### src/rtl/btn_pkg.sv
// Shared types and helpers for the push-button one-shot generator.
package btn_pkg;

  typedef enum logic [1:0] {
    IDLE       = 2'd0,
    PRESS_DB   = 2'd1,
    HELD       = 2'd2,
    RELEASE_DB = 2'd3
  } btn_state_e;

  // Level of the normalised (post-polarity) button signal when pressed.
  localparam logic BTN_PRESSED = 1'b1;

  function automatic int db_cnt_width(input int cycles);
    return $clog2(cycles) + 1;
  endfunction

endpackage

### src/rtl/btn_sync.sv
// Two-flop synchroniser for the asynchronous button pin; reset value is the released pin level.
module btn_sync #(
  parameter logic RESET_VAL = 1'b0
) (
  input  logic clk_i,
  input  logic rst_ni,
  input  logic d_i,
  output logic q_o
);

  logic meta_q;
  logic sync_q;

  always_ff @(posedge clk_i or negedge rst_ni) begin
    if (!rst_ni) begin
      meta_q <= RESET_VAL;
      sync_q <= RESET_VAL;
    end else begin
      meta_q <= d_i;
      sync_q <= meta_q;
    end
  end

  assign q_o = sync_q;

endmodule

### src/rtl/btn_oneshot_gen.sv
// Debounced push button to single-cycle press pulse; optional auto-repeat when BTN_AUTO_REPEAT_EN is defined.
// oBtnPulse is a one-cycle strobe with no back-pressure: the consumer must sample it every cycle.
module btn_oneshot_gen
  import btn_pkg::*;
#(
  parameter int cDebounceCycles = 16,
  parameter bit cBtnActiveLow   = 1'b1,
  parameter int cRepeatDelay    = 64,
  parameter int cRepeatPeriod   = 16
) (
  input  logic       CLK,
  input  logic       RESETn,
  input  logic       iBtnRaw,
  output logic       oBtnPulse,
  output logic       oBtnLevel,
  output logic [7:0] oPressCnt,
  output btn_state_e oDbgState
);

  localparam int   DB_W         = db_cnt_width(cDebounceCycles);
  localparam logic RAW_RELEASED = cBtnActiveLow ? 1'b1 : 1'b0;

  if (cDebounceCycles < 2 || cRepeatPeriod < 1 || cRepeatPeriod > cRepeatDelay) begin : g_bad_cfg
    $error("btn_oneshot_gen: invalid debounce/repeat configuration");
  end

  logic raw_sync;
  logic s_btn;

  btn_sync #(
    .RESET_VAL(RAW_RELEASED)
  ) u_sync (
    .clk_i (CLK),
    .rst_ni(RESETn),
    .d_i   (iBtnRaw),
    .q_o   (raw_sync)
  );

  assign s_btn = (raw_sync != RAW_RELEASED) ? BTN_PRESSED : ~BTN_PRESSED;

  btn_state_e      state_q, state_d;
  logic [DB_W-1:0] db_q, db_d;
  logic            pulse_q, pulse_d;
  logic            level_q, level_d;
  logic [7:0]      cnt_q, cnt_d;

`ifdef BTN_AUTO_REPEAT_EN
  localparam int REP_W = $clog2(cRepeatDelay) + 1;
  logic [REP_W-1:0] rep_q, rep_d;

  always_ff @(posedge CLK or negedge RESETn) begin
    if (!RESETn) rep_q <= '0;
    else         rep_q <= rep_d;
  end
`endif

  always_ff @(posedge CLK or negedge RESETn) begin
    if (!RESETn) begin
      state_q <= IDLE;
      db_q    <= '0;
      pulse_q <= 1'b0;
      level_q <= 1'b0;
      cnt_q   <= '0;
    end else begin
      state_q <= state_d;
      db_q    <= db_d;
      pulse_q <= pulse_d;
      level_q <= level_d;
      cnt_q   <= cnt_d;
    end
  end

  always_comb begin
    state_d = state_q;
    db_d    = db_q;
    pulse_d = 1'b0;
    level_d = level_q;
`ifdef BTN_AUTO_REPEAT_EN
    rep_d   = rep_q;
`endif
    unique case (state_q)
      IDLE: begin
`ifdef BTN_AUTO_REPEAT_EN
        rep_d = '0;
`endif
        if (s_btn) begin
          state_d = PRESS_DB;
          db_d    = DB_W'(1);
        end else begin
          db_d    = '0;
        end
      end
      PRESS_DB: begin
        if (!s_btn) begin
          state_d = IDLE;
          db_d    = '0;
        end else if (db_q == DB_W'(cDebounceCycles - 1)) begin
          state_d = HELD;
          db_d    = '0;
          pulse_d = 1'b1;
          level_d = 1'b1;
`ifdef BTN_AUTO_REPEAT_EN
          rep_d   = '0;
`endif
        end else begin
          db_d    = db_q + DB_W'(1);
        end
      end
      HELD: begin
        if (!s_btn) begin
          state_d = RELEASE_DB;
          db_d    = DB_W'(1);
        end else begin
`ifdef BTN_AUTO_REPEAT_EN
          // Reload to Delay-Period so later repeats reuse the same terminal compare.
          if (rep_q == REP_W'(cRepeatDelay - 1)) begin
            pulse_d = 1'b1;
            rep_d   = REP_W'(cRepeatDelay - cRepeatPeriod);
          end else begin
            rep_d   = rep_q + REP_W'(1);
          end
`endif
        end
      end
      RELEASE_DB: begin
        if (s_btn) begin
          state_d = HELD;
          db_d    = '0;
        end else if (db_q == DB_W'(cDebounceCycles - 1)) begin
          state_d = IDLE;
          db_d    = '0;
          level_d = 1'b0;
        end else begin
          db_d    = db_q + DB_W'(1);
        end
      end
      default: begin
        state_d = IDLE;
        db_d    = '0;
        level_d = 1'b0;
      end
    endcase
    cnt_d = cnt_q + (pulse_d ? 8'd1 : 8'd0);
  end

  assign oBtnPulse = pulse_q;
  assign oBtnLevel = level_q;
  assign oPressCnt = cnt_q;
  assign oDbgState = state_q;

endmodule
### config.mk
export PLATFORM = ihp-sg13g2
export DESIGN_NAME = btn_oneshot_gen
export DESIGN_NICKNAME = d
export VERILOG_FILES = /design/src/rtl/btn_pkg.sv /design/src/rtl/btn_sync.sv /design/src/rtl/btn_oneshot_gen.sv
export SDC_FILE = /design/constraint.sdc
export NUM_CORES = 1
export LEC_CHECK = 0
export BUFFER_PORTS_ARGS = -buffer_cell sg13g2_buf_2
export CAP_MARGIN = 20
export CORE_AREA = 18 18 81 84
export DETAILED_ROUTE_END_ITERATION = 7
export DIE_AREA = 0 0 99 102
export SYNTH_ARGS = -nofsm -noshare
export SYNTH_HDL_FRONTEND = slang
export SYNTH_SLANG_ARGS = --single-unit
### constraint.sdc
create_clock -name CLK -period 3.2 [get_ports CLK]
set_input_delay 0.32 -clock CLK [delete_from_list [all_inputs] [get_ports CLK]]
set_output_delay 0.32 -clock CLK [all_outputs]
set_load 0.005 [all_outputs]
### ihp-sg13g2_excerpts/config.mk
# Excerpt of ihp-sg13g2/config.mk
# A value set with ?= is a default, which the design's own settings replace.
export DONT_USE_CELLS += \
sg13g2_lgcp_1 \
sg13g2_sighold \
sg13g2_slgcp_1 \
sg13g2_dfrbp_2
export CORE_MARGIN ?= 17.5
export PLACE_DENSITY ?= 0.65
export MIN_ROUTING_LAYER    ?= Metal2
export MAX_ROUTING_LAYER    ?= Metal5
### ihp-sg13g2_excerpts/tech.lef
# Excerpt of ihp-sg13g2/lef/sg13g2_tech.lef
LAYER Metal2
  TYPE ROUTING ;
  DIRECTION VERTICAL ;
  PITCH 0.48 ;
  WIDTH 0.20 ;
END Metal2
LAYER Metal3
  TYPE ROUTING ;
  DIRECTION HORIZONTAL ;
  PITCH 0.42 ;
  WIDTH 0.20 ;
END Metal3
LAYER Metal4
  TYPE ROUTING ;
  DIRECTION VERTICAL ;
  PITCH 0.48 ;
  WIDTH 0.20 ;
END Metal4
LAYER Metal5
  TYPE ROUTING ;
  DIRECTION HORIZONTAL ;
  PITCH 0.42 ;
  WIDTH 0.20 ;
END Metal5
# Excerpt of ihp-sg13g2/lef/sg13g2_stdcell.lef
SITE CoreSite
  CLASS CORE ;
  SIZE 0.48 BY 3.78 ;
END CoreSite
### ihp-sg13g2_excerpts/setRC.tcl
# Excerpt of ihp-sg13g2/setRC.tcl
# kohm/um and pF/um, for estimates until the routed wires are extracted.
set_layer_rc -layer Metal2 -resistance 2.53519E-03 -capacitance 1.69121E-04
set_layer_rc -layer Metal3 -resistance 1.54329E-03 -capacitance 1.82832E-04
set_layer_rc -layer Metal4 -resistance 6.31424E-04 -capacitance 1.66454E-04
set_layer_rc -layer Metal5 -resistance 6.84051E-04 -capacitance 8.57431E-05
set_wire_rc -signal -resistance 2.07259E-03 -capacitance 1.73072E-04
set_wire_rc -clock -resistance 2.48603E-03 -capacitance 1.44812E-04
### ihp-sg13g2_excerpts/cells.lib
/* Excerpt of the cell library that the flow read, with its values unchanged. It holds, for a
   selection of cell families, the type with the most total area after synthesis (run 1). Some cells
   of the worst setup path after synthesis (run 1) are included. Some of that path's arcs have their
   delay table, in full. Where several tables fit an arc's edges, the slowest sets its delay; tables
   that set no delay on this path are left out. Other cells, attributes and tables are omitted. */
/* ihp-sg13g2/lib/sg13g2_stdcell_typ_1p20V_25C.lib */
library (sg13g2_stdcell_typ_1p20V_25C) {
  delay_model : table_lookup;
  capacitive_load_unit (1,pf);
  leakage_power_unit : "1pW";
  time_unit : "1ns";
  voltage_unit : "1V";
  nom_temperature : 25;
  nom_voltage : 1.2;
  operating_conditions (sg13g2_stdcell_typ_1p20V_25C) {
    process : 1;
    temperature : 25;
    voltage : 1.2;
  }
  lu_table_template (TIMING_DELAY_7x7ds1) {
    variable_1 : input_net_transition;
    variable_2 : total_output_net_capacitance;
  }
  cell (sg13g2_dfrbpq_1) {
    area : 48.9888;
    cell_leakage_power : 510.516;
    pin (Q) {
      direction : "output";
      function : "IQ";
    }
    pin (CLK) {
      direction : "input";
      capacitance : 0.00276968;
    }
    pin (D) {
      direction : "input";
      capacitance : 0.00141962;
    }
    pin (RESET_B) {
      direction : "input";
      capacitance : 0.00508666;
    }
    ff (IQ,IQN) {
      clear : "RESET_B'";
      clocked_on : "CLK";
      next_state : "D";
    }
  }
  cell (sg13g2_nand2_1) {
    area : 7.2576;
    cell_leakage_power : 81.2456;
    pin (Y) {
      direction : "output";
      function : "!(A*B)";
    }
    pin (A) {
      direction : "input";
      capacitance : 0.00288593;
    }
    pin (B) {
      direction : "input";
      capacitance : 0.00297812;
    }
  }
  cell (sg13g2_nand4_1) {
    area : 10.8864;
    pin (Y) {
      direction : "output";
      function : "!(A*B*C*D)";
      timing () {
        related_pin : "C";
        timing_sense : negative_unate;
        timing_type : combinational;
        cell_fall (TIMING_DELAY_7x7ds1) {
          index_1 ("0.0186, 0.0966, 0.174, 0.3294, 0.6408, 1.263, 2.5074");
          index_2 ("0.001, 0.0234, 0.039, 0.0648, 0.108, 0.18, 0.3");
          values ( \
            "0.0791897, 0.257114, 0.379621, 0.581898, 0.920276, 1.48483, 2.42468", \
            "0.10484, 0.287102, 0.410026, 0.612881, 0.951772, 1.51633, 2.45636", \
            "0.122763, 0.31317, 0.436788, 0.639716, 0.978718, 1.5433, 2.48382", \
            "0.149237, 0.359991, 0.487556, 0.692292, 1.03187, 1.59691, 2.53813", \
            "0.184844, 0.43981, 0.57861, 0.793643, 1.13878, 1.70466, 2.64554", \
            "0.231357, 0.56474, 0.728882, 0.968928, 1.3381, 1.91894, 2.86522", \
            "0.305536, 0.750595, 0.96008, 1.24848, 1.67121, 2.30329, 3.28792" \
          );
        }
      }
    }
    pin (A) {
      direction : "input";
      capacitance : 0.00287103;
    }
    pin (B) {
      direction : "input";
      capacitance : 0.00301034;
    }
    pin (C) {
      direction : "input";
      capacitance : 0.00302907;
    }
    pin (D) {
      direction : "input";
      capacitance : 0.00299934;
    }
  }
  cell (sg13g2_xnor2_1) {
    area : 14.5152;
    cell_leakage_power : 194.767;
    pin (Y) {
      direction : "output";
      function : "!(A^B)";
      timing () {
        related_pin : "B";
        timing_sense : positive_unate;
        timing_type : combinational;
        when : "A";
        cell_fall (TIMING_DELAY_7x7ds1) {
          index_1 ("0.0186, 0.0966, 0.174, 0.3294, 0.6408, 1.263, 2.5074");
          index_2 ("0.001, 0.0234, 0.039, 0.0648, 0.108, 0.18, 0.3");
          values ( \
            "0.0719399, 0.16319, 0.226812, 0.332832, 0.510714, 0.807499, 1.30246", \
            "0.103958, 0.197621, 0.261463, 0.36738, 0.544958, 0.841922, 1.3369", \
            "0.124748, 0.219568, 0.283388, 0.389361, 0.566959, 0.863857, 1.35867", \
            "0.154555, 0.252014, 0.315671, 0.421833, 0.598694, 0.895938, 1.39053", \
            "0.19492, 0.296388, 0.360298, 0.466335, 0.643191, 0.939194, 1.43381", \
            "0.244924, 0.354675, 0.419307, 0.524735, 0.701758, 0.997893, 1.49123", \
            "0.304219, 0.432399, 0.497355, 0.60497, 0.782212, 1.07803, 1.5721" \
          );
        }
      }
    }
    pin (A) {
      direction : "input";
      capacitance : 0.00562179;
    }
    pin (B) {
      direction : "input";
      capacitance : 0.00508831;
    }
  }
}
# After elaboration in Yosys (flattened, before gate mapping)
# Index checks and enable logic that the tools add are counted.
# totals
output_inout_bits	12
reg_bits	19
# op_classes
n_mux	22
n_eq_ne	12
reduce_logical	4
add_sub_neg	2
# ops
op	count
$mux W5	4
$pmux W5 S4	1
$mux W2	6
$mux W1	9
$add A8 B1 Y8	1
$ne A2 B2 Y1 const B	4
$pmux W2 S4	1
$add A5 B1 Y5 const B	1
$eq A5 B4 Y1 const B	1
$reduce_and A5 Y1	1
$eq A2 B2 Y1 const B	2
$ne A2 B1 Y1 const B	2
$reduce_and A4 Y1	1
$ne A3 B2 Y1 const B	1
$ne A3 B3 Y1 const B	1
$eq A2 B1 Y1 const B	1
$logic_not A2 Y1	1
$pmux W1 S2	1
$reduce_bool A2 Y1	1

# Logic depth before layout (Yosys ltp)
# Gate-level depths: netlist (run 1).
# logic_depth
word_depth	6
depth_mapped	4

# Cells and area by module
# A second synthesis (run 1) with hierarchy kept.
# hier_totals
hier_cells	73
hier_area_um2	1482.3
# modules_own_cells
module	area_each_um2	n_inst	cells_each
btn_oneshot_gen	1369.8	1	69
btn_sync	112.5	1	4

# Worst setup path after synthesis (run 1)
# Ideal clock, no wire load.
# synth_path
kind	reg2reg
start	register db_q[0]
end	register cnt_q[7], in the netlist oPressCnt[7]
arrival_ps	909
setup_time_ps	122
synth_period_minus_slack_ps	1031
slack_ps	2169
stages_incl_launch_ff	5
n_path_buf	0
cell_sequence	dfrbpq_1 nand4_1 nor3_2 nand4_1 xnor2_1
# synth_via
elab_chain_cells	6
# synth_rtl
element	line_no	rtl
start, declared	btn_oneshot_gen.sv:42	logic [DB_W-1:0] db_q, db_d;
start signal, assigned	btn_oneshot_gen.sv:60	db_q <= '0;
start signal, assigned	btn_oneshot_gen.sv:66	db_q <= db_d;
$eq A5 B4 Y1	btn_oneshot_gen.sv:97	end else if (db_q == DB_W'(cDebounceCycles - 1)) begin
$mux W1	btn_oneshot_gen.sv:97	
$mux W1	btn_oneshot_gen.sv:94	if (!s_btn) begin
$mux W1	btn_oneshot_gen.sv:81	unique case (state_q)
$mux W1	btn_oneshot_gen.sv:143	cnt_d = cnt_q + (pulse_d ? 8'd1 : 8'd0);
$add A8 B1 Y8	btn_oneshot_gen.sv:143	
named net cnt_d[7]	btn_oneshot_gen.sv:45	logic [7:0] cnt_q, cnt_d;
end signal, assigned	btn_oneshot_gen.sv:69	cnt_q <= cnt_d;
end, declared	btn_oneshot_gen.sv:45	
# The timed path passes the listed nets, and every way through them passes these cells.
# A chain may end at the register's enable or synchronous reset.

# Worst setup path in the final report (run 1)
# Ends and elaborated chain as after synthesis.

# Cells and area after synthesis (run 1), for the excerpt's cell types
# synth_cell_usage
cell	count	area_um2
dfrbpq_1	19	930.8
xnor2_1	7	101.6
nand2_1	10	72.6
nand4_1	3	32.7
other types (11)	33	330.2
all cells	72	1467.8

# Cell delays on the worst setup path before layout (run 1)
# Ideal clock, no wire load.
# synth_path_start
kind	reg2reg
launch_clk_at_ns	0.0000
# synth_path_arcs
cell	pins	edge_in_out	input_transition_ns	fanout	load_cap_pF	arc_delay_ns	t_out_ns
dfrbpq_1	CLK -> Q	rise -> rise	0.0000	6	0.0205	0.2041	0.2041
nand4_1	D -> Y	rise -> fall	0.0921	4	0.0147	0.2177	0.4218
nor3_2	B -> Y	fall -> rise	0.1961	7	0.0235	0.2172	0.6390
nand4_1	C -> Y	rise -> fall	0.1941	1	0.0051	0.1612	0.8002
xnor2_1	B -> Y	fall -> fall	0.1070	1	0.0014	0.1085	0.9088
# synth_capture
arrival_ns	0.9088
required_time_ns	3.0776
slack_ns	2.1688

==> impl_metrics.yaml, run 1 <==
floorplanning:
  tap_cells: 0
  die_h_um: 102
  core_area_sq_um: 4010
  io_pins: 15
  rows: 17
  initial_core_util: 0.366
  die_x_um: 99
  die_area_sq_um: 10100
clock_network:
  clock_path_buffers: 2
  cts_tree: "built"
  htreeDepth: 2
  clk_pin_slew_worst_paths_ns: 0.06
  cts_buffers: 5
  cts.sinks: 19
  clock_latency_ns: 0.20
  cts-root-buf: "buf_2"
  cts_resized: 0
  cts_setup_buffers: 0
  ctsHoldBuffers: 0
routing:
  drc: 0
  drtIter0Drc: 53
  via_per_inst: 5.68
  routed_wl_mm: 2.10
  vias: 534
  drtPass1Iterations: 4
  ant_nets: 0
  avgRoutedWirePerCell_um: 22.4
layout:
  fin_area_sq_um: 1660
  layout-drive-gt1-share: 0.213
  instances_no_fill: 94
  fillers: 249
  final_nets: 98
  area_growth_pct: 13.1
  diodes: 0
setup_path:
  worstPathCellList: "nand4_1 > nor3_2 > nand4_1 > xnor2_1"
  critical-path-top-delay-family: "simple AND/OR/NAND/NOR gates"
  crit_type: "reg2reg"
  arrival_ns: 1.26
  cp.required_ns: 3.28
  worst_path_max_delay_cell: "nand4_1"
  cp_slowest_stage_delay_ns: 0.26
  cp-end-kind: "register"
  crit_path_frequent_cell: "nand4_1"
  cp-start-kind: "register"
  crit_fanout: 7
  critPathBufInv: 0
sta:
  slew_headroom: 0.905
  layout_min_cycle_time_ns: 1.18
  setup_viol: 0
  finalCritPeriodShare: 0.368
  final_hold_viol_count: 0
  slew_violations: 0
  max_freq_mhz: 849
  rsz0062_at_grt: "false"
  tns_ns: 0
  worst_slack_ns: 2.02
  drv_fanout: 0
  finClkSkew_ns: 0.00962
  worst_slew_pin_slew_ns: 0.239
grt:
  grt_pass1_vias: 554
  busiest_layer: "Metal2"
  metal3_usage: 0.0580
  grt_use_metal2: 0.0842
  grt_pass1_wl_mm: 3.59
  grt_util_metal4: 0
  track_usage: 0.0349
  antenna_found_initial: 0
  grt_max_degree: 9
  grt_overflow: 0
placed_design:
  post-dp-hpwl_mm: 1.55
  gp_congestion: 0.492
  numPortBuffers: 14
  preCtsSetupSlack_ns: 2.03
  dpl_cell_area_sq_um: 1610
  dp_cells: 88
synth:
  netlist_area_sq_um: 1470
  synthMuxAreaShare: 0
  syn_nets: 75
  syn_avg_cell_area_sq_um: 20.4
  yosys.area_share.simple: 0.193
  synth-xor-area-share: 0.119
  synth_cell_types: 15
  yosys_warnings: 1
  synth-seq-area-share: 0.634
  synth-compound-area-share: 0.0433
  netlist_instances: 72
  ys_seq_elements: 19
  synth_comb_area_leader: "simple AND/OR/NAND/NOR gates"
power_and_ir_drop:
  p_leak_nw: 153
  ir_drop_uv: 1390
  power_density_nw_per_um2: 261
  p_total_uw: 434
job:
  cap_violations: 0
min_path:
  hold_path.class: "reg2reg"
status:
  status: "finished, final reports clean"
[sequential cells by signal, indices dropped and copies added (netlist names)]
register       flops
oDbgState          2
oPressCnt          8
u_sync.q_o         1
oBtnLevel          1
oBtnPulse          1
u_sync.meta_q      1
db_q               5
[power breakdown]
group / internal, mW / switching, mW / total (mW)
sequential: 0.328 / 0.00522 / 0.333
clock: 0.0320 / 0.0522 / 0.0844
combinational: 0.00770 / 0.00853 / 0.0162
[final timing paths]
check	from	to	slack [ns]	cells after the start
setup / recovery	db_q[0]$_DFFE_PN0P_	oPressCnt[7]$_DFF_PN0_	2.02	4
hold / removal	u_sync.meta_q$_DFF_PN1_	u_sync.q_o$_DFF_PN1_	0.20	0
setup reg to reg	db_q[0]$_DFFE_PN0P_	oPressCnt[7]$_DFF_PN0_	2.02	4
hold reg to reg	u_sync.meta_q$_DFF_PN1_	u_sync.q_o$_DFF_PN1_	0.20	0
max in group asynchronous	RESETn	db_q[0]$_DFFE_PN0P_	2.35	3
min in group asynchronous	RESETn	oPressCnt[3]$_DFF_PN0_	0.36	1
[routing by layer]
layer	vias up	share of wire	wire [um]
Metal2	232	0.52	1090
Metal5	-	0	0
Metal1	298	-	-
Metal4	0	0.010	22
Metal3	4	0.47	996
[synth_stat cells (all sizes together)]
library cell	instances	area [sq um]
dfrbpq	19	931
nand2	10	72.6
o21ai	7	63.5
xnor2	7	102
xor2	5	72.6
nand3	4	36.3
nor2	4	29.0
inv	3	16.3
nand4	3	32.7
and2	2	18.1
and3	2	25.4
nand2b	2	18.1
nand3b	2	25.4
nor2b	1	9.07
nor3	1	16.3
[layout by cell type (no fill, tap or decap), drive strengths merged]
cell,instances
dfrbpq,19
nor3,1
xnor2,7
xor2,5
buf,21
nand2b,2
nand3,4
nand4,3
nor2,4
and2,2
o21ai,7
nand2,10
and3,2
nor2b,1
nand3b,2
inv,4
[worst register-to-register path, stage by stage, from the launching register on]
cell and delay (ns):
dfrbpq_1 0.25, nand4_1 0.26, nor3_2 0.26, nand4_1 0.18, xnor2_1 0.11
[per-stage QoR]
| step | util | hold WS, ns |
|---|---|---|
| 6_report | 0.414 | 0.203 |
| 4_1_cts | 0.414 | 0.202 |
| 3_3_place_gp | 0.401 | 0.186 |
| 3_5_place_dp | 0.401 | 0.188 |
| 5_1_grt | 0.414 | 0.203 |
| 2_1_floorplan | - | 0.184 |
[layout make-up]
cell class,instances,area [sq um],share of cell area
multi-input combinational,50,521,0.314
timing repair buffer,16,142,0.0852
clock buffer,5,45.4,0.0273
clock inverter,1,5.44,0.00328
inverter,3,16.3,0.00984
sequential,19,931,0.561
[logic make-up (layout without fill, tap and decap cells)]
kind of cell	count (synthesis)	count (layout)
buffers and inverters	3	25
and+or+nand+nor	31	31
xor gates and xnor gates	12	12
DFF	19	19
AOI/OAI and AO/OA	7	7
No activity file was read; power rests on OpenSTA's default activity.
==> run 2, diff against run 1 <==
--- a/config.mk
+++ b/config.mk
@@ -5,6 +5,7 @@
 export SDC_FILE = /design/constraint.sdc
 export NUM_CORES = 1
 export LEC_CHECK = 0
+export ABC_AREA = 1
 export BUFFER_PORTS_ARGS = -buffer_cell sg13g2_buf_2
 export CAP_MARGIN = 20
 export CORE_AREA = 18 18 81 84
==> constraint.sdc (replaced) <==
create_clock -name CLK -period 1.17 [get_ports CLK]
set_input_delay 0.117 -clock CLK [delete_from_list [all_inputs] [get_ports CLK]]
set_output_delay 0.117 -clock CLK [all_outputs]
set_load 0.005 [all_outputs]
==> run 2 against run 1 <==
Net effect:
- the run now ends with negative setup slack unresolved
- maximum frequency is 0.15% lower
- clock power grew to 3.0 times the previous value
- critical path depth is 4 higher
- combinational power is 94% higher
- total power grew to 2.7 times the previous value
- global-route usage is 0.063 points higher
- non-clock buffer count is 8 higher
- worst setup slack worse by 2.0 ns
- sequential power grew to 2.7 times the previous value
- critical path type unchanged
- largest cell class unchanged
==> impl_metrics.yaml, run 2 <==
routing:
  drtIter0Drc: 35
  drtPass1Iterations: 4
  ant_nets: 0
  avgRoutedWirePerCell_um: 18.7
  drc: 0
  via_per_inst: 5.37
  routed_wl_mm: 2.19
  vias: 628
sta:
  rsz0062_at_grt: "true"
  layout_min_cycle_time_ns: 1.18
  final_hold_viol_count: 0
  worst_slack_ns: -0.0102
  finClkSkew_ns: 0.00571
  slew_violations: 0
  setup_viol: 1
  max_freq_mhz: 847
  drv_fanout: 0
  slew_headroom: 0.913
  finalCritPeriodShare: 1.01
  worst_slew_pin_slew_ns: 0.219
synth:
  syn_nets: 88
  netlist_area_sq_um: 1480
  synth_cell_types: 17
  synth.top_cell.area_share: 0.628
  synth_common_cells: "dfrbpq_1, inv_1, nor2_1, nand2_1, nand3_1"
  syn_avg_cell_area_sq_um: 17.4
  synth.top_cells.by_area: "dfrbpq_1, inv_1, nor2_1, nand3_1, nand2_1"
  synth_largest_area_cell: "dfrbpq_1"
  netlist_instances: 85
  synth-seq-area-share: 0.628
  ys_seq_elements: 19
  synth_most_common_cell: "dfrbpq_1"
  synth_ff_type: "dfrbpq_1"
  yosys_warnings: 1
job:
  cap_violations: 0
setup_path:
  crit_fanout: 4
  cp-end-kind: "register"
  crit_end: "oPressCnt[7]$_DFF_PN0_"
  cp.required_ns: 1.25
  r2r_cells: 8
  arrival_ns: 1.26
  startpoint: "db_q[0]$_DFFE_PN0P_"
  rr_startpoint: "db_q[0]$_DFFE_PN0P_"
  r2r-end: "oPressCnt[7]$_DFF_PN0_"
  r2r_slack_ns: -0.01
  crit_type: "reg2reg"
  cp-start-kind: "register"
power_and_ir_drop:
  pwr-share-seq: 0.759
  ir_drop_uv: 4200
  p_total_mw: 1.16
  p_sw_frac: 0.142
  p_clk_frac: 0.214
  p_comb_frac: 0.027
  p_leak_nw: 146
  power_density_nw_per_um2: 657
  p_int_uw: 999
  p_sw_uw: 165
floorplanning:
  die_x_um: 99
  die_h_um: 102
  die_area_sq_um: 10100
  rows: 17
  initial_core_util: 0.370
  core_area_sq_um: 4010
  tap_cells: 0
  io_pins: 15
layout:
  diodes: 0
  fillers: 253
  layout-drive-gt1-share: 0.256
  final_nets: 119
  largest_register_ffs: 8
  fin_area_sq_um: 1770
  final_cell_mix: "buf_2, inv_1, dfrbpq_1"
  area_growth_pct: 19.5
  mostFrequentLayoutCell: "buf_2"
  post-route-util: 0.442
placed_design:
  numPortBuffers: 14
  gp_congestion: 0.471
  post-dp-hpwl_mm: 1.70
  dpl_cell_area_sq_um: 1660
grt:
  track_usage: 0.0356
  antenna_found_initial: 0
  grt_pass1_vias: 678
  grt_overflow: 0
  grt_pass1_wl_mm: 3.73
  grt_max_degree: 9
clock_network:
  clock_path_buffers: 2
  cts-root-buf: "buf_2"
  clock_latency_ns: 0.19
  cts_buffers: 5
  htreeDepth: 2
  cts.sinks: 19
  cts_tree: "built"
  clk_pin_slew_worst_paths_ns: 0.06
status:
  violations: "negative setup slack"
  status: "finished with violations"
min_path:
  hold_path.class: "in2async"
[run 2: area by class of cell]
type / count / area [sq um] / area share
multi-input cells: 47 / 452 / 0.255
flip-flops and latches: 19 / 938 / 0.530
inverters: 19 / 107 / 0.0605
clock inverters: 1 / 5.44 / 0.00307
clock buffers: 7 / 59.9 / 0.0338
repair buffers: 24 / 209 / 0.118
[run 2: how the worst min path moves through the flow]
stage,startpoint,to,cells after the start
2_1_floorplan,iBtnRaw,u_sync.meta_q$_DFF_PN1_,1
3_3_place_gp,u_sync.meta_q$_DFF_PN1_,u_sync.q_o$_DFF_PN1_,0
3_5_place_dp,u_sync.meta_q$_DFF_PN1_,u_sync.q_o$_DFF_PN1_,0
4_1_cts,iBtnRaw,u_sync.meta_q$_DFF_PN1_,2
5_1_grt,RESETn,oPressCnt[3]$_DFF_PN0_,1
6_report,RESETn,oPressCnt[2]$_DFF_PN0_,1
[run 2: timing repair]
action	CTS	global route
hold buffers	0	1
setup buffers	0	3
setup endpoints to repair	0	5
resized for setup	0	3
hold endpoints to repair	0	1
[run 2: power groups by stage]
stage	clock network, mW	logic, mW	registers [mW]
final	0.249	0.0314	0.884
after global routing	0.284	0.0362	0.882
after CTS	0.258	0.0271	0.883
after detailed placement	0	0.0271	0.898
after global placement	0	0.0262	0.898
after floorplan	0	0.0115	0.898
[run 2: logic make-up (layout without fill, tap and decap cells)]
family	count (synthesis)	after routing	share of synthesized area
AOI/OAI and AO/OA	10	10	0.0648
buffers and inverters	19	51	0.0722
DFF	19	19	0.628
and+or+nand+nor	33	33	0.196
xor gates and xnor gates	4	4	0.0392
[run 2: through the flow]
step                      worst slack [ns]  hold slack (ns)  setup TNS [ns]  std cells
after detailed placement            0.0268            0.184               0        105
after CTS                           0.0101           0.0150               0        113
after floorplan                    -0.0291            0.168         -0.0529         85
after global placement              0.0405            0.185               0        105
after global routing                -0.136            0.120          -0.296        117
final                              -0.0102            0.141         -0.0102        117
[run 2: metal layers]
layer   vias up  wire (um)  global-route usage
Metal2      260       1060              0.0804
Metal5        -          0                   0
Metal3       25       1040              0.0621
Metal1      343          -                   -
Metal4        0         86             0.00141
[run 2: critical path: stages (launching register included)]
cell and delay (ns):
dfrbpq_2 0.21, nand2_2 0.07, nor3_2 0.09, nand3_1 0.12, nor3_2 0.10, nand3_1 0.16, nor3_2 0.17, nand3_1 0.09
nand2_1 0.05
==> run 3, diff against run 2 <==
--- a/config.mk
+++ b/config.mk
@@ -9,6 +9,7 @@
 export BUFFER_PORTS_ARGS = -buffer_cell sg13g2_buf_2
 export CAP_MARGIN = 20
 export CORE_AREA = 18 18 81 84
+export CTS_BUF_LIST = sg13g2_buf_8
 export DETAILED_ROUTE_END_ITERATION = 7
 export DIE_AREA = 0 0 99 102
 export SYNTH_ARGS = -nofsm -noshare
==> run 3 against run 2 <==
Net effect:
- the flow now finishes without violations
- final area rose by 3.0%
- final cell count fell by 0.85%
- routed wire length rose by 0.18%
- clock power rose by 98%
- via count fell by 2.1%
- utilization rose by 1.3 points
- flip-flop and latch count did not move
- hold slack got worse by 0.058 ns
- maximum frequency rose by 4.1%
- count of clock-buffer cells in the layout fell by 2
- worst setup slack improved by 0.046 ns
==> impl_metrics.yaml, run 3 (synthesis gave the netlist of run 2 again) <==
layout:
  post-route-util: 0.455
  area_growth_pct: 23.0
  largest_register_ffs: 8
  layout-drive-gt1-share: 0.259
  final_cell_mix: "inv_1, dfrbpq_1, buf_2"
  mostFrequentLayoutCell: "inv_1"
  diodes: 0
  final_nets: 118
routing:
  ant_nets: 0
  vias: 615
  routed_wl_mm: 2.20
  drc: 0
  via_per_inst: 5.30
  drtIter0Drc: 50
  avgRoutedWirePerCell_um: 18.9
  drtPass1Iterations: 4
setup_path:
  crit_type: "reg2reg"
  startpoint: "db_q[0]$_DFFE_PN0P_"
  cp-end-kind: "register"
  worstPathCellList: "nand2_2 > nor3_2 > nand3_1 > nor3_2 > nand3_1 > nor3_2 > nand3_1 > nand2_1"
  crit_end: "oPressCnt[7]$_DFF_PN0_"
  r2r-end: "oPressCnt[7]$_DFF_PN0_"
  arrival_ns: 1.16
  r2r_slack_ns: 0.04
  crit_fanout: 4
  cp.required_ns: 1.19
  worst_path_max_delay_cell: "dfrbpq_2"
  r2r_cells: 8
  cp_slowest_stage_delay_ns: 0.20
  cp-start-kind: "register"
  rr_startpoint: "db_q[0]$_DFFE_PN0P_"
grt:
  antenna_found_initial: 0
  track_usage: 0.0362
  grt_pass1_vias: 669
  grt_max_degree: 9
  grt_overflow: 0
  grt_pass1_wl_mm: 3.73
sta:
  max_freq_mhz: 882
  finalCritPeriodShare: 0.969
  setup_viol: 0
  rsz0062_at_grt: "true"
  slew_headroom: 0.910
  slew_violations: 0
  layout_min_cycle_time_ns: 1.13
  drv_fanout: 0
  finClkSkew_ns: 0.00246
  whs_ns: 0.0822
  worst_slew_pin_slew_ns: 0.226
  final_hold_viol_count: 0
power_and_ir_drop:
  power_density_nw_per_um2: 776
  p_leak_nw: 145
  ir_drop_uv: 7150
floorplanning:
  core_area_sq_um: 4010
  tap_cells: 0
  die_x_um: 99
  io_pins: 15
  initial_core_util: 0.370
  die_h_um: 102
  rows: 17
  die_area_sq_um: 10100
min_path:
  hold_start: "iBtnRaw"
  hold_path.class: "in2reg"
clock_network:
  cts-root-buf: "buf_8"
  clock_latency_ns: 0.14
  cts.sinks: 19
  htreeDepth: 2
  cts_tree: "built"
  cts_buffers: 5
  clock_path_buffers: 2
  clk_pin_slew_worst_paths_ns: 0.03
status:
  status: "finished, final reports clean"
placed_design:
  numPortBuffers: 14
  post-dp-hpwl_mm: 1.70
  gp_congestion: 0.471
job:
  cap_violations: 0
-- run 3: power by group --
part	switching, mW	total [mW]	internal, mW
combinational	0.0191	0.0295	0.0104
sequential	0.00420	0.892	0.888
clock	0.172	0.494	0.322
-- run 3: final cells by class --
class | instances | area [sq um]
fillers | 250 | 2190
clock inverters | 3 | 16.3
multi-input cells | 47 | 452
flip-flops and latches | 19 | 938
clock buffers | 5 | 118
inverters | 19 | 107
repair buffers | 23 | 192
-- run 3: layer usage --
metal	wire, um	share of wire	GRT usage
Metal2	1100	0.50	0.0851
Metal4	60	0.027	0
Metal5	0	0	0
Metal3	1040	0.47	0.0617
-- run 3: worst min path at each step --
stage	slack, ns	to	cells past startpoint
after floorplan	0.17	u_sync.meta_q$_DFF_PN1_	1
after global placement	0.18	u_sync.q_o$_DFF_PN1_	0
after detailed placement	0.18	u_sync.q_o$_DFF_PN1_	0
after CTS	0.07	u_sync.meta_q$_DFF_PN1_	2
after global routing	0.08	u_sync.meta_q$_DFF_PN1_	2
final	0.08	u_sync.meta_q$_DFF_PN1_	2
-- run 3: through the flow --
step                area [sq um]  setup TNS [ns]  setup slack [ns]  total power [mW]  instances
floorplan                   1490         -0.0529           -0.0291             0.909         85
global placement            1660               0            0.0405             0.924        105
detailed placement          1660               0            0.0268             0.925        105
CTS                         1790               0            0.0208              1.43        113
global route                1820          -0.188            -0.102              1.46        116
finish                      1820               0            0.0358              1.42        116
-- run 3: repair_timing --
| item | 4_1_cts | 5_1_grt |
|---|---|---|
| setup endpoints to repair | 0 | 5 |
| gates resized for setup | 0 | 3 |
| setup buffers | 0 | 3 |
| endpoints found under the hold margin | 0 | 0 |
| hold buffers | 0 | 0 |
-- run 3: critical path: cells and delay by family (launching register included) --
family           cells  cell delay [ns]
DFF                  1             0.20
and+or+nand+nor      8             0.82
